===== config.mk =====
export PLATFORM = ihp-sg13g2
export DESIGN_NAME = draw_sprite
export DESIGN_NICKNAME = d
export VERILOG_FILES = /design/src/rtl/draw_sprite.sv
export SDC_FILE = /design/constraint.sdc
export NUM_CORES = 1
export LEC_CHECK = 0
export ABC_CLOCK_PERIOD_IN_PS = 3900
export BUFFER_PORTS_ARGS = -buffer_cell sg13g2_buf_4
export CORE_ASPECT_RATIO = 1.2
export CORE_MARGIN = 25
export CORE_UTILIZATION = 55
export CTS_BUF_LIST = sg13g2_buf_8 sg13g2_buf_16
export DETAILED_ROUTE_END_ITERATION = 10
export GPL_ROUTABILITY_DRIVEN = 0
export PLACE_DENSITY = 0.84
export SYNTH_ARGS = -nofsm -noshare
export SYNTH_HDL_FRONTEND = slang
export SYNTH_SLANG_ARGS = --single-unit

===== constraint.sdc =====
create_clock -name clk -period 3.9 [get_ports clk]
set_clock_uncertainty 0.1 [all_clocks]
set_input_delay 0.975 -clock clk [delete_from_list [all_inputs] [get_ports clk]]
set_output_delay 0.975 -clock clk [all_outputs]
set_load 0.005 [all_outputs]

===== src/rtl/draw_sprite.sv =====
// Sprite overlay stage: addresses a 64x64 synchronous texture ROM and composites its texel over the background.
// Optional colour-key transparency is enabled by defining DRAW_SPRITE_KEY_EN.
module draw_sprite #(
  parameter int          SPRITE_W  = 64,
  parameter int          SPRITE_H  = 64,
  parameter logic [11:0] KEY_COLOR = 12'hF0F
) (
  input  logic        clk,
  input  logic        rst,
  input  logic [10:0] hcount_in,
  input  logic        hsync_in,
  input  logic        hblnk_in,
  input  logic [10:0] vcount_in,
  input  logic        vsync_in,
  input  logic        vblnk_in,
  input  logic [11:0] rgb_in,
  input  logic [11:0] xpos,
  input  logic [11:0] ypos,
  output logic [11:0] rom_addr,
  input  logic [11:0] rom_rgb,
  output logic [10:0] hcount_out,
  output logic        hsync_out,
  output logic        hblnk_out,
  output logic [10:0] vcount_out,
  output logic        vsync_out,
  output logic        vblnk_out,
  output logic [11:0] rgb_out
);

  typedef struct packed {
    logic [10:0] hcount;
    logic        hsync;
    logic        hblnk;
    logic [10:0] vcount;
    logic        vsync;
    logic        vblnk;
    logic [11:0] rgb;
  } timing_t;

  localparam logic [12:0] W13 = 13'(SPRITE_W);
  localparam logic [12:0] H13 = 13'(SPRITE_H);

  logic        vblnk_prev_q;
  logic [11:0] x_act_q, y_act_q;
  logic [11:0] rom_addr_q, rom_addr_d;
  timing_t     s1_q, s2_q, out_q, s1_d;
  logic        in_rect1_q, in_rect2_q, in_rect_d;
  logic [11:0] rgb_out_q, rgb_out_d;
  logic [12:0] h13, v13, x13, y13;
  logic [5:0]  dx, dy;
  logic        show_tex;

  // 13-bit compares keep x_act + SPRITE_W from wrapping near 4095
  always_comb begin
    h13 = {2'b00, hcount_in};
    v13 = {2'b00, vcount_in};
    x13 = {1'b0, x_act_q};
    y13 = {1'b0, y_act_q};
    dx  = hcount_in[5:0] - x_act_q[5:0];
    dy  = vcount_in[5:0] - y_act_q[5:0];
    in_rect_d = (h13 >= x13) && (h13 < x13 + W13) &&
                (v13 >= y13) && (v13 < y13 + H13) &&
                !(hblnk_in || vblnk_in);
    rom_addr_d = in_rect_d ? {dy, dx} : rom_addr_q;
    s1_d = '{hcount: hcount_in, hsync: hsync_in, hblnk: hblnk_in,
             vcount: vcount_in, vsync: vsync_in, vblnk: vblnk_in, rgb: rgb_in};
  end

`ifdef DRAW_SPRITE_KEY_EN
  assign show_tex = in_rect2_q && (rom_rgb != KEY_COLOR);
`else
  logic key_unused;
  assign key_unused = ^KEY_COLOR;
  assign show_tex   = in_rect2_q;
`endif

  always_comb begin
    rgb_out_d = 12'h000;
    if (!(s2_q.hblnk || s2_q.vblnk))
      rgb_out_d = show_tex ? rom_rgb : s2_q.rgb;
  end

  always_ff @(posedge clk) begin
    if (rst) begin
      vblnk_prev_q <= 1'b0;
      x_act_q      <= '0;
      y_act_q      <= '0;
      rom_addr_q   <= '0;
      s1_q         <= '0;
      s2_q         <= '0;
      out_q        <= '0;
      in_rect1_q   <= 1'b0;
      in_rect2_q   <= 1'b0;
      rgb_out_q    <= '0;
    end else begin
      vblnk_prev_q <= vblnk_in;
      // position only moves at the start of vertical blank, so a frame never tears
      if (vblnk_in && !vblnk_prev_q) begin
        x_act_q <= xpos;
        y_act_q <= ypos;
      end
      rom_addr_q <= rom_addr_d;
      s1_q       <= s1_d;
      in_rect1_q <= in_rect_d;
      s2_q       <= s1_q;
      in_rect2_q <= in_rect1_q;
      out_q      <= s2_q;
      rgb_out_q  <= rgb_out_d;
    end
  end

  assign rom_addr   = rom_addr_q;
  assign hcount_out = out_q.hcount;
  assign hsync_out  = out_q.hsync;
  assign hblnk_out  = out_q.hblnk;
  assign vcount_out = out_q.vcount;
  assign vsync_out  = out_q.vsync;
  assign vblnk_out  = out_q.vblnk;
  assign rgb_out    = rgb_out_q;

endmodule


-- Word level (Yosys, flattened, before mapping)
Cells that the tools add are included.
- input bits: 76
- register bits after elaboration: 152
- logic and storage cells: 45
- output and inout port bits: 50
- muxes and demuxes: 1
- $add $sub $neg: 4
- reductions and logical operators: 10
- $lt $le $gt $ge: 4
- operators with widths (kind ; count):
    $add 12x7->13 const B ; 2
    $lt 11x13->1 ; 2
    $ge 11x12->1 ; 2
    $mux 12 ; 1
    $sub 6x6->6 ; 2
    $logic_and 1x1->1 ; 5
    $logic_not 1->1 ; 2
    $logic_or 1x1->1 ; 2
    $reduce_or 2->1 ; 1

-- Longest topological paths before layout
Gate-level depths: netlist of the first run.
- depth in word-level cells: 6
- mapped depth: 12
- mapped depth without buffers: 8

-- Least setup slack after synthesis of the first run
No wires, ideal clock.
- path type: in2reg
- start point: input hcount_in[2]
- end point: register rom_addr_q[10], in the netlist rom_addr[10]
- arrival time: 2.121 ns
- cell stages on the path: 10
- setup time: 0.118 ns
- required time: 3.682 ns
- path buffers: 2
- slack: 1.560 ns
- cell sequence: inv_1 a221oi_1 a21oi_2 nor2_2 a21oi_2 nor4_2 nand4_1 buf_4 buf_16 mux2_1
- longest elaborated chain between the ends: 5
- elaborated cells between the ends (all ways): 6
- those cells by class: order compare (2); reduce/logical (4)
- RTL lines (what ; RTL line ; RTL):
    from (decl) ; 10 ; input logic [10:0] hcount_in,
    $lt 11x13->1 / $ge 11x12->1 (equally long branches) ; 61 ; in_rect_d = (h13 >= x13) && (h13 < x13 + W13) &&
    $logic_and 1x1->1 * (2 in series) ; 61 ;
    $logic_and 1x1->1 * (2 in series) ; 62 ; (v13 >= y13) && (v13 < y13 + H13) &&
    to (signal assigned) ; 102 ; rom_addr_q <= rom_addr_d;
    to (decl) ; 45 ; logic [11:0] rom_addr_q, rom_addr_d;
Every way passes the cells marked *; elsewhere a longest branch is shown, timed or not.
A chain may end at the register's enable or synchronous reset.

-- Final worst setup path of the first run
- start point: input vcount_in[8]
- end point: register rom_addr_q[0], in the netlist rom_addr[0]
- longest elaborated chain between the ends: 4
- elaborated cells between the ends (all ways): 5
- those cells by class: order compare (2); reduce/logical (3)
- RTL lines (what ; RTL line ; RTL):
    from (decl) ; 13 ; input logic [10:0] vcount_in,
    $ge 11x12->1 ; 62 ;
    $logic_and 1x1->1 ; 61 ;
    $logic_and 1x1->1 * (2 in series) ; 62 ;
Marks and branches as above.

==> results.toml, run 1 <==
[timing]
whs_ns = 0.141
drv_fanout = 1
finalCriticalPeriod_ns = 2.63
slew_headroom_pct = 84.2
maxSlewViolCount = 0
clock.fmax_mhz = 380
worstMarginPinSlew_ns = 0.395
hold_viol_final = 0
rsz0062_at_grt = "no"
fin_crit_sh_pct = 67.5
fin_tns_setup_ns = 0
setup_viol = 0

[yosys]
ys_types = 34
avgSynthCellArea_um2 = 18.9
syn_area_um2 = 11900
synth-seq-area-share_pct = 62.7
synth_cells = 629
ys.warnings.count = 1
synth_seq_cells = 152

[clocking]
cts_root_buf = "buf_8"
cts.reportedPaths.clkPinSlew_ns = 0.03
cts.sinks = 152
post_cts_resized = 0
clockBufferDepth = 3
cts_tree = "done"
postCtsSetupRepairBufs = 0
cts_hold_buf = 0
insertion_delay_ns = 0.36
numCtsBuffers = 49
h-tree-depth = 5

[routing]
wl_per_cell_um = 21.8
dr.pass1.iters = 4
viasPerCell = 4.96
vias = 4780
drt_wl_total_mm = 21.0
drc_errors = 0
drt_iter0_drc = 199
drtAntennaViolNets = 0

[worst_setup_path]
cp-start-kind = "input port"
regToRegSetupSlack_ns = 1.68
crit_start = "vcount_in[8]"
cp.arrival_ns = 2.77
worstReg2RegEnd = "rom_addr[0]$_SDFFE_PP0P_"
critPathCaptureType = "register"
critPathMaxFanout = 8
reg2reg_from = "y_act_q[8]$_SDFFE_PP0P_"
crit_type = "input port to register"
endpoint = "rom_addr[0]$_SDFFE_PP0P_"
cp_data_required_time_ns = 4.04
r2r_cells = 9

[placed_design]
port_buffers = 125
dp_hpwl_mm = 16.6

[cells_and_area]
num-nets-final = 1033
diodes = 0
drive_gt1_share_pct = 18.9
areaGrowthSynthToFinish_pct = 37.0
fillers = 859

[floorplan]
die_area_um2 = 38800
core_region_area_um2 = 21200
io_pins = 126
initial_core_util_pct = 56.0
die_y_um = 211
rows = 42
chipWidth_um = 184
tap_cells = 0

[power]
vdd_ir_drop_max_mv = 6.75
power_density_nw_per_um2 = 254
power_mw = 4.14
p_leak_nw = 439

[status]
status = "finished, violations left"
violations = "fanout limit"

[global_route]
grt_antenna_before_repair = 0
grtUsageTotal_pct = 7.38
grt_pass1_wl_mm = 32.5
grt_pass1_vias = 4950
grt_max_degree = 17
grt-ovfl-total = 0

[flow_run]
cap_violations = 0

[worst_hold_path]
hp-class = "register to register"
## flip-flops by register name (all words and copies together), names as in the netlist, 11 cells and up
register    cells
hcount_out     11
rgb_out        12
rom_addr       12
s1_q           38
s2_q           38
vcount_out     11
x_act_q        12
y_act_q        12
## logic make-up after synthesis
family	synth area share, %
and+or+nand+nor	21.3
buffers and inverters	3.67
other	0.0611
muxes	2.02
xor gates and xnor gates	2.69
AOI/OAI and AO/OA	7.53
DFF	62.7
## per-layer routing
layer | vias to the layer above | global-route usage (%) | wire length, µm
Metal1 | 2662 | - | -
Metal2 | 2006 | 19.9 | 11800
Metal3 | 112 | 10.6 | 8510
Metal4 | 0 | 0 | 710
Metal5 | - | 0 | 0
## worst min path at each step
stage                              from                        to  slack (ns)  cells past startpoint
CTS                 s2_q[36]$_SDFF_PP0_  hcount_out[9]$_SDFF_PP0_        0.15                      1
floorplan           s2_q[27]$_SDFF_PP0_  hcount_out[0]$_SDFF_PP0_        0.15                      1
global placement     s1_q[0]$_SDFF_PP0_        s2_q[0]$_SDFF_PP0_        0.15                      1
global route        s1_q[18]$_SDFF_PP0_       s2_q[18]$_SDFF_PP0_        0.11                      1
detailed placement  s1_q[35]$_SDFF_PP0_       s2_q[35]$_SDFF_PP0_        0.15                      1
finish              s2_q[28]$_SDFF_PP0_  hcount_out[1]$_SDFF_PP0_        0.14                      1
## cell usage in the layout, fill, tap and decap left out, types with 9 or more instances in the layout
cell,instances
dfrbpq_1,152
tiehi,152
buf_4,125
nor2b_1,121
nand2_1,74
a21oi_1,47
buf_1,41
nor2_1,34
buf_8,33
nand2b_1,31
o21ai_1,30
inv_1,22
buf_16,16
xnor2_1,13
mux2_1,11
xor2_1,9
## stage by stage
step	worst slack (ns)	std cells	utilization, %	cell area (µm²)
floorplan	1.56	780	-	13000
global placement	1.08	906	69.5	14700
detailed placement	0.941	906	69.5	14700
CTS	1.29	963	76.8	16300
global route	1.16	963	76.8	16300
finish	1.27	963	76.8	16300
## cell usage after synthesis (all sizes together)
library cell	instances	share of area [%]
nor3	2	0.15
a22oi	4	0.37
a21oi	49	3.8
nor4	4	0.46
dfrbpq	152	63
mux2	13	2.0
xnor2	13	1.6
or2	3	0.23
nand4	6	0.55
nand3	8	0.61
a221oi	5	0.61
nor2	35	2.2
or3	1	0.11
buf	40	3.0
nand3b	1	0.11
nor2b	122	9.4
a21o	4	0.43
nand2	74	4.5
and2	6	0.46
tiehi	1	0.061
o21ai	30	2.3
inv	14	0.64
and3	1	0.11
nand2b	32	2.5
xor2	9	1.1
## layout make-up
| cell class | count | area (µm²) | area share (%) |
|---|---|---|---|
| Clock inverter | 8 | 43.5 | 0.268 |
| Multi-Input combinational cell | 422 | 3980 | 24.5 |
| Timing Repair Buffer | 166 | 2110 | 13.0 |
| Inverter | 14 | 76.2 | 0.468 |
| Sequential cell | 152 | 7450 | 45.8 |
| Clock buffer | 49 | 1500 | 9.25 |
| Tie cell | 152 | 1100 | 6.78 |
## power by group
part | internal, mW | switching (mW)
clock | 1.22 | 0.514
combinational | 0.107 | 0.104
sequential | 2.18 | 0.0162
## critical path, cell delays in order
cell and delay [ns]:
buf_4 0.08, inv_1 0.08, a221oi_1 0.28, nand3_1 0.16
a22oi_1 0.11, nor4_1 0.09, nor4_2 0.15, nand4_1 0.38
buf_1 0.27, mux2_2 0.19
No activity file was read; power rests on OpenSTA's default activity.
==> run 2: changes to the inputs <==
Settings changed: ABC_CLOCK_PERIOD_IN_PS 3900 to 2100, CORE_UTILIZATION 55 to 50, PLACE_DENSITY 0.84 to 0.81.
Clock period 3.9 ns to 2.1 ns, I/O delays scaled along.
==> results.toml, run 2 (same netlist as run 1, synthesis figures left out) <==
[status]
status = "finished, violations left"
violations = "fanout limit"

[worst_setup_path]
crit_type = "register to register"
cp-start-kind = "register"
regToRegSetupSlack_ns = 0.24
critPathMaxFanout = 6
crit_start = "x_act_q[1]$_SDFFE_PP0P_"
cp_data_required_time_ns = 2.24
r2r_cells = 9
cp.arrival_ns = 2.00
critPathCaptureType = "register"
worstReg2RegEnd = "rom_addr[11]$_SDFFE_PP0P_"
reg2reg_from = "x_act_q[1]$_SDFFE_PP0P_"

[floorplan]
die_area_um2 = 41700
rows = 44
initial_core_util_pct = 50.9
io_pins = 126
die_y_um = 219
chipWidth_um = 191
tap_cells = 0
core_region_area_um2 = 23300

[routing]
wl_per_cell_um = 21.5
dr.pass1.iters = 4
dr_wl_metal3_mm = 8.75
wl_metal4_um = 251
drtAntennaViolNets = 0
vias = 4689
drt_iter0_drc = 205
drt_wl_total_mm = 20.7
drc_errors = 0
viasPerCell = 4.87
wl_metal2_mm = 11.7

[timing]
maxSlewViolCount = 0
setup_viol = 0
rsz0062_at_grt = "no"
slew_headroom_pct = 86.0
whs_ns = 0.150
hold_viol_final = 0
drv_fanout = 1
fin_crit_sh_pct = 88.5
finalCriticalPeriod_ns = 1.86
worstMarginPinSlew_ns = 0.351
clock.fmax_mhz = 538

[power]
vdd_ir_drop_max_mv = 8.73
p_leak_nw = 560
power_density_nw_per_um2 = 473

[clocking]
clockBufferDepth = 3
cts_root_buf = "buf_8"
postCtsSetupRepairBufs = 0
cts.sinks = 152
cts_tree = "done"
h-tree-depth = 5
post_cts_resized = 0
cts.reportedPaths.clkPinSlew_ns = 0.03
cts_hold_buf = 0
numCtsBuffers = 49
insertion_delay_ns = 0.36

[worst_hold_path]
min_from = "s2_q[32]$_SDFF_PP0_"
worstHoldPathCells = 1
hold-path-endpoint = "hcount_out[5]$_SDFF_PP0_"
hp-class = "register to register"

[global_route]
grt_antenna_before_repair = 0
grt_pass1_wl_mm = 32.0
grt_max_degree = 17
grt-ovfl-total = 0
grt_pass1_vias = 4883
grtUsageTotal_pct = 6.79

[cells_and_area]
design_area_um2 = 16300
fin_util_pct = 69.8
largestRegisters = "s1_q (38), s2_q (38)"
layout_common_cells = "152 x dfrbpq_1, 152 x tiehi, 125 x buf_4"
areaGrowthSynthToFinish_pct = 37.1
drive_gt1_share_pct = 19.4
diodes = 0
fillers = 1070
num-nets-final = 1033

[placed_design]
placed_cell_area_um2 = 14700
port_buffers = 125
dp_hpwl_mm = 16.2

[flow_run]
cap_violations = 0
run 2: changes by cell type in the layout (fill, tap and decap cells not counted):
cell,previous run,this run
buf_1,41,36
buf_2,0,5
run 2: final cells by class:
cell class / instances / area [µm²] / share of cell area [%]
clock buffer: 49 / 1500 / 9.24
clock inverter: 8 / 43.5 / 0.267
inverter: 14 / 76.2 / 0.468
multi-input combinational: 422 / 3980 / 24.5
sequential: 152 / 7450 / 45.7
tie: 152 / 1100 / 6.78
timing repair buffer: 166 / 2120 / 13.0
run 2: through the flow:
step / worst slack [ns] / setup TNS [ns] / power (mW) / std cells
6_report: 0.242 / 0 / 7.70 / 963
2_1_floorplan: 0.210 / 0 / 4.32 / 780
3_3_place_gp: 0.0403 / 0 / 4.47 / 906
4_1_cts: 0.302 / 0 / 7.75 / 963
5_1_grt: 0.113 / 0 / 7.93 / 963
3_5_place_dp: -0.0344 / -0.262 / 4.48 / 906
run 2: how the worst max path moves through the flow:
stage,endpoint,slack (ns),cells past startpoint
floorplan,rom_addr[10]$_SDFFE_PP0P_,0.21,10
global placement,rom_addr[11]$_SDFFE_PP0P_,0.04,10
detailed placement,rom_addr[11]$_SDFFE_PP0P_,-0.03,10
CTS,rom_addr[11]$_SDFFE_PP0P_,0.30,9
global route,rom_addr[11]$_SDFFE_PP0P_,0.11,9
finish,rom_addr[11]$_SDFFE_PP0P_,0.24,9
run 2: critical path: stages, from the launching register on:
cell,delay (ns)
dfrbpq_1,0.20
nand2b_2,0.13
a221oi_1,0.30
a21oi_2,0.17
nor2_2,0.12
a21oi_2,0.08
nor4_2,0.14
nand4_1,0.17
buf_2,0.16
mux2_2,0.15
run 2: power by group:
part	switching, mW	internal [mW]	total (mW)
registers	0.0293	4.04	4.07
clock network	0.970	2.27	3.24
logic	0.189	0.200	0.389
total	1.19	6.51	7.70
run 2: metal layers:
metal / global-route usage [%] / share of wire, %
Metal2: 17.6 / 57
Metal3: 10.3 / 42
Metal4: 0.0637 / 1.2
Metal5: 0 / 0
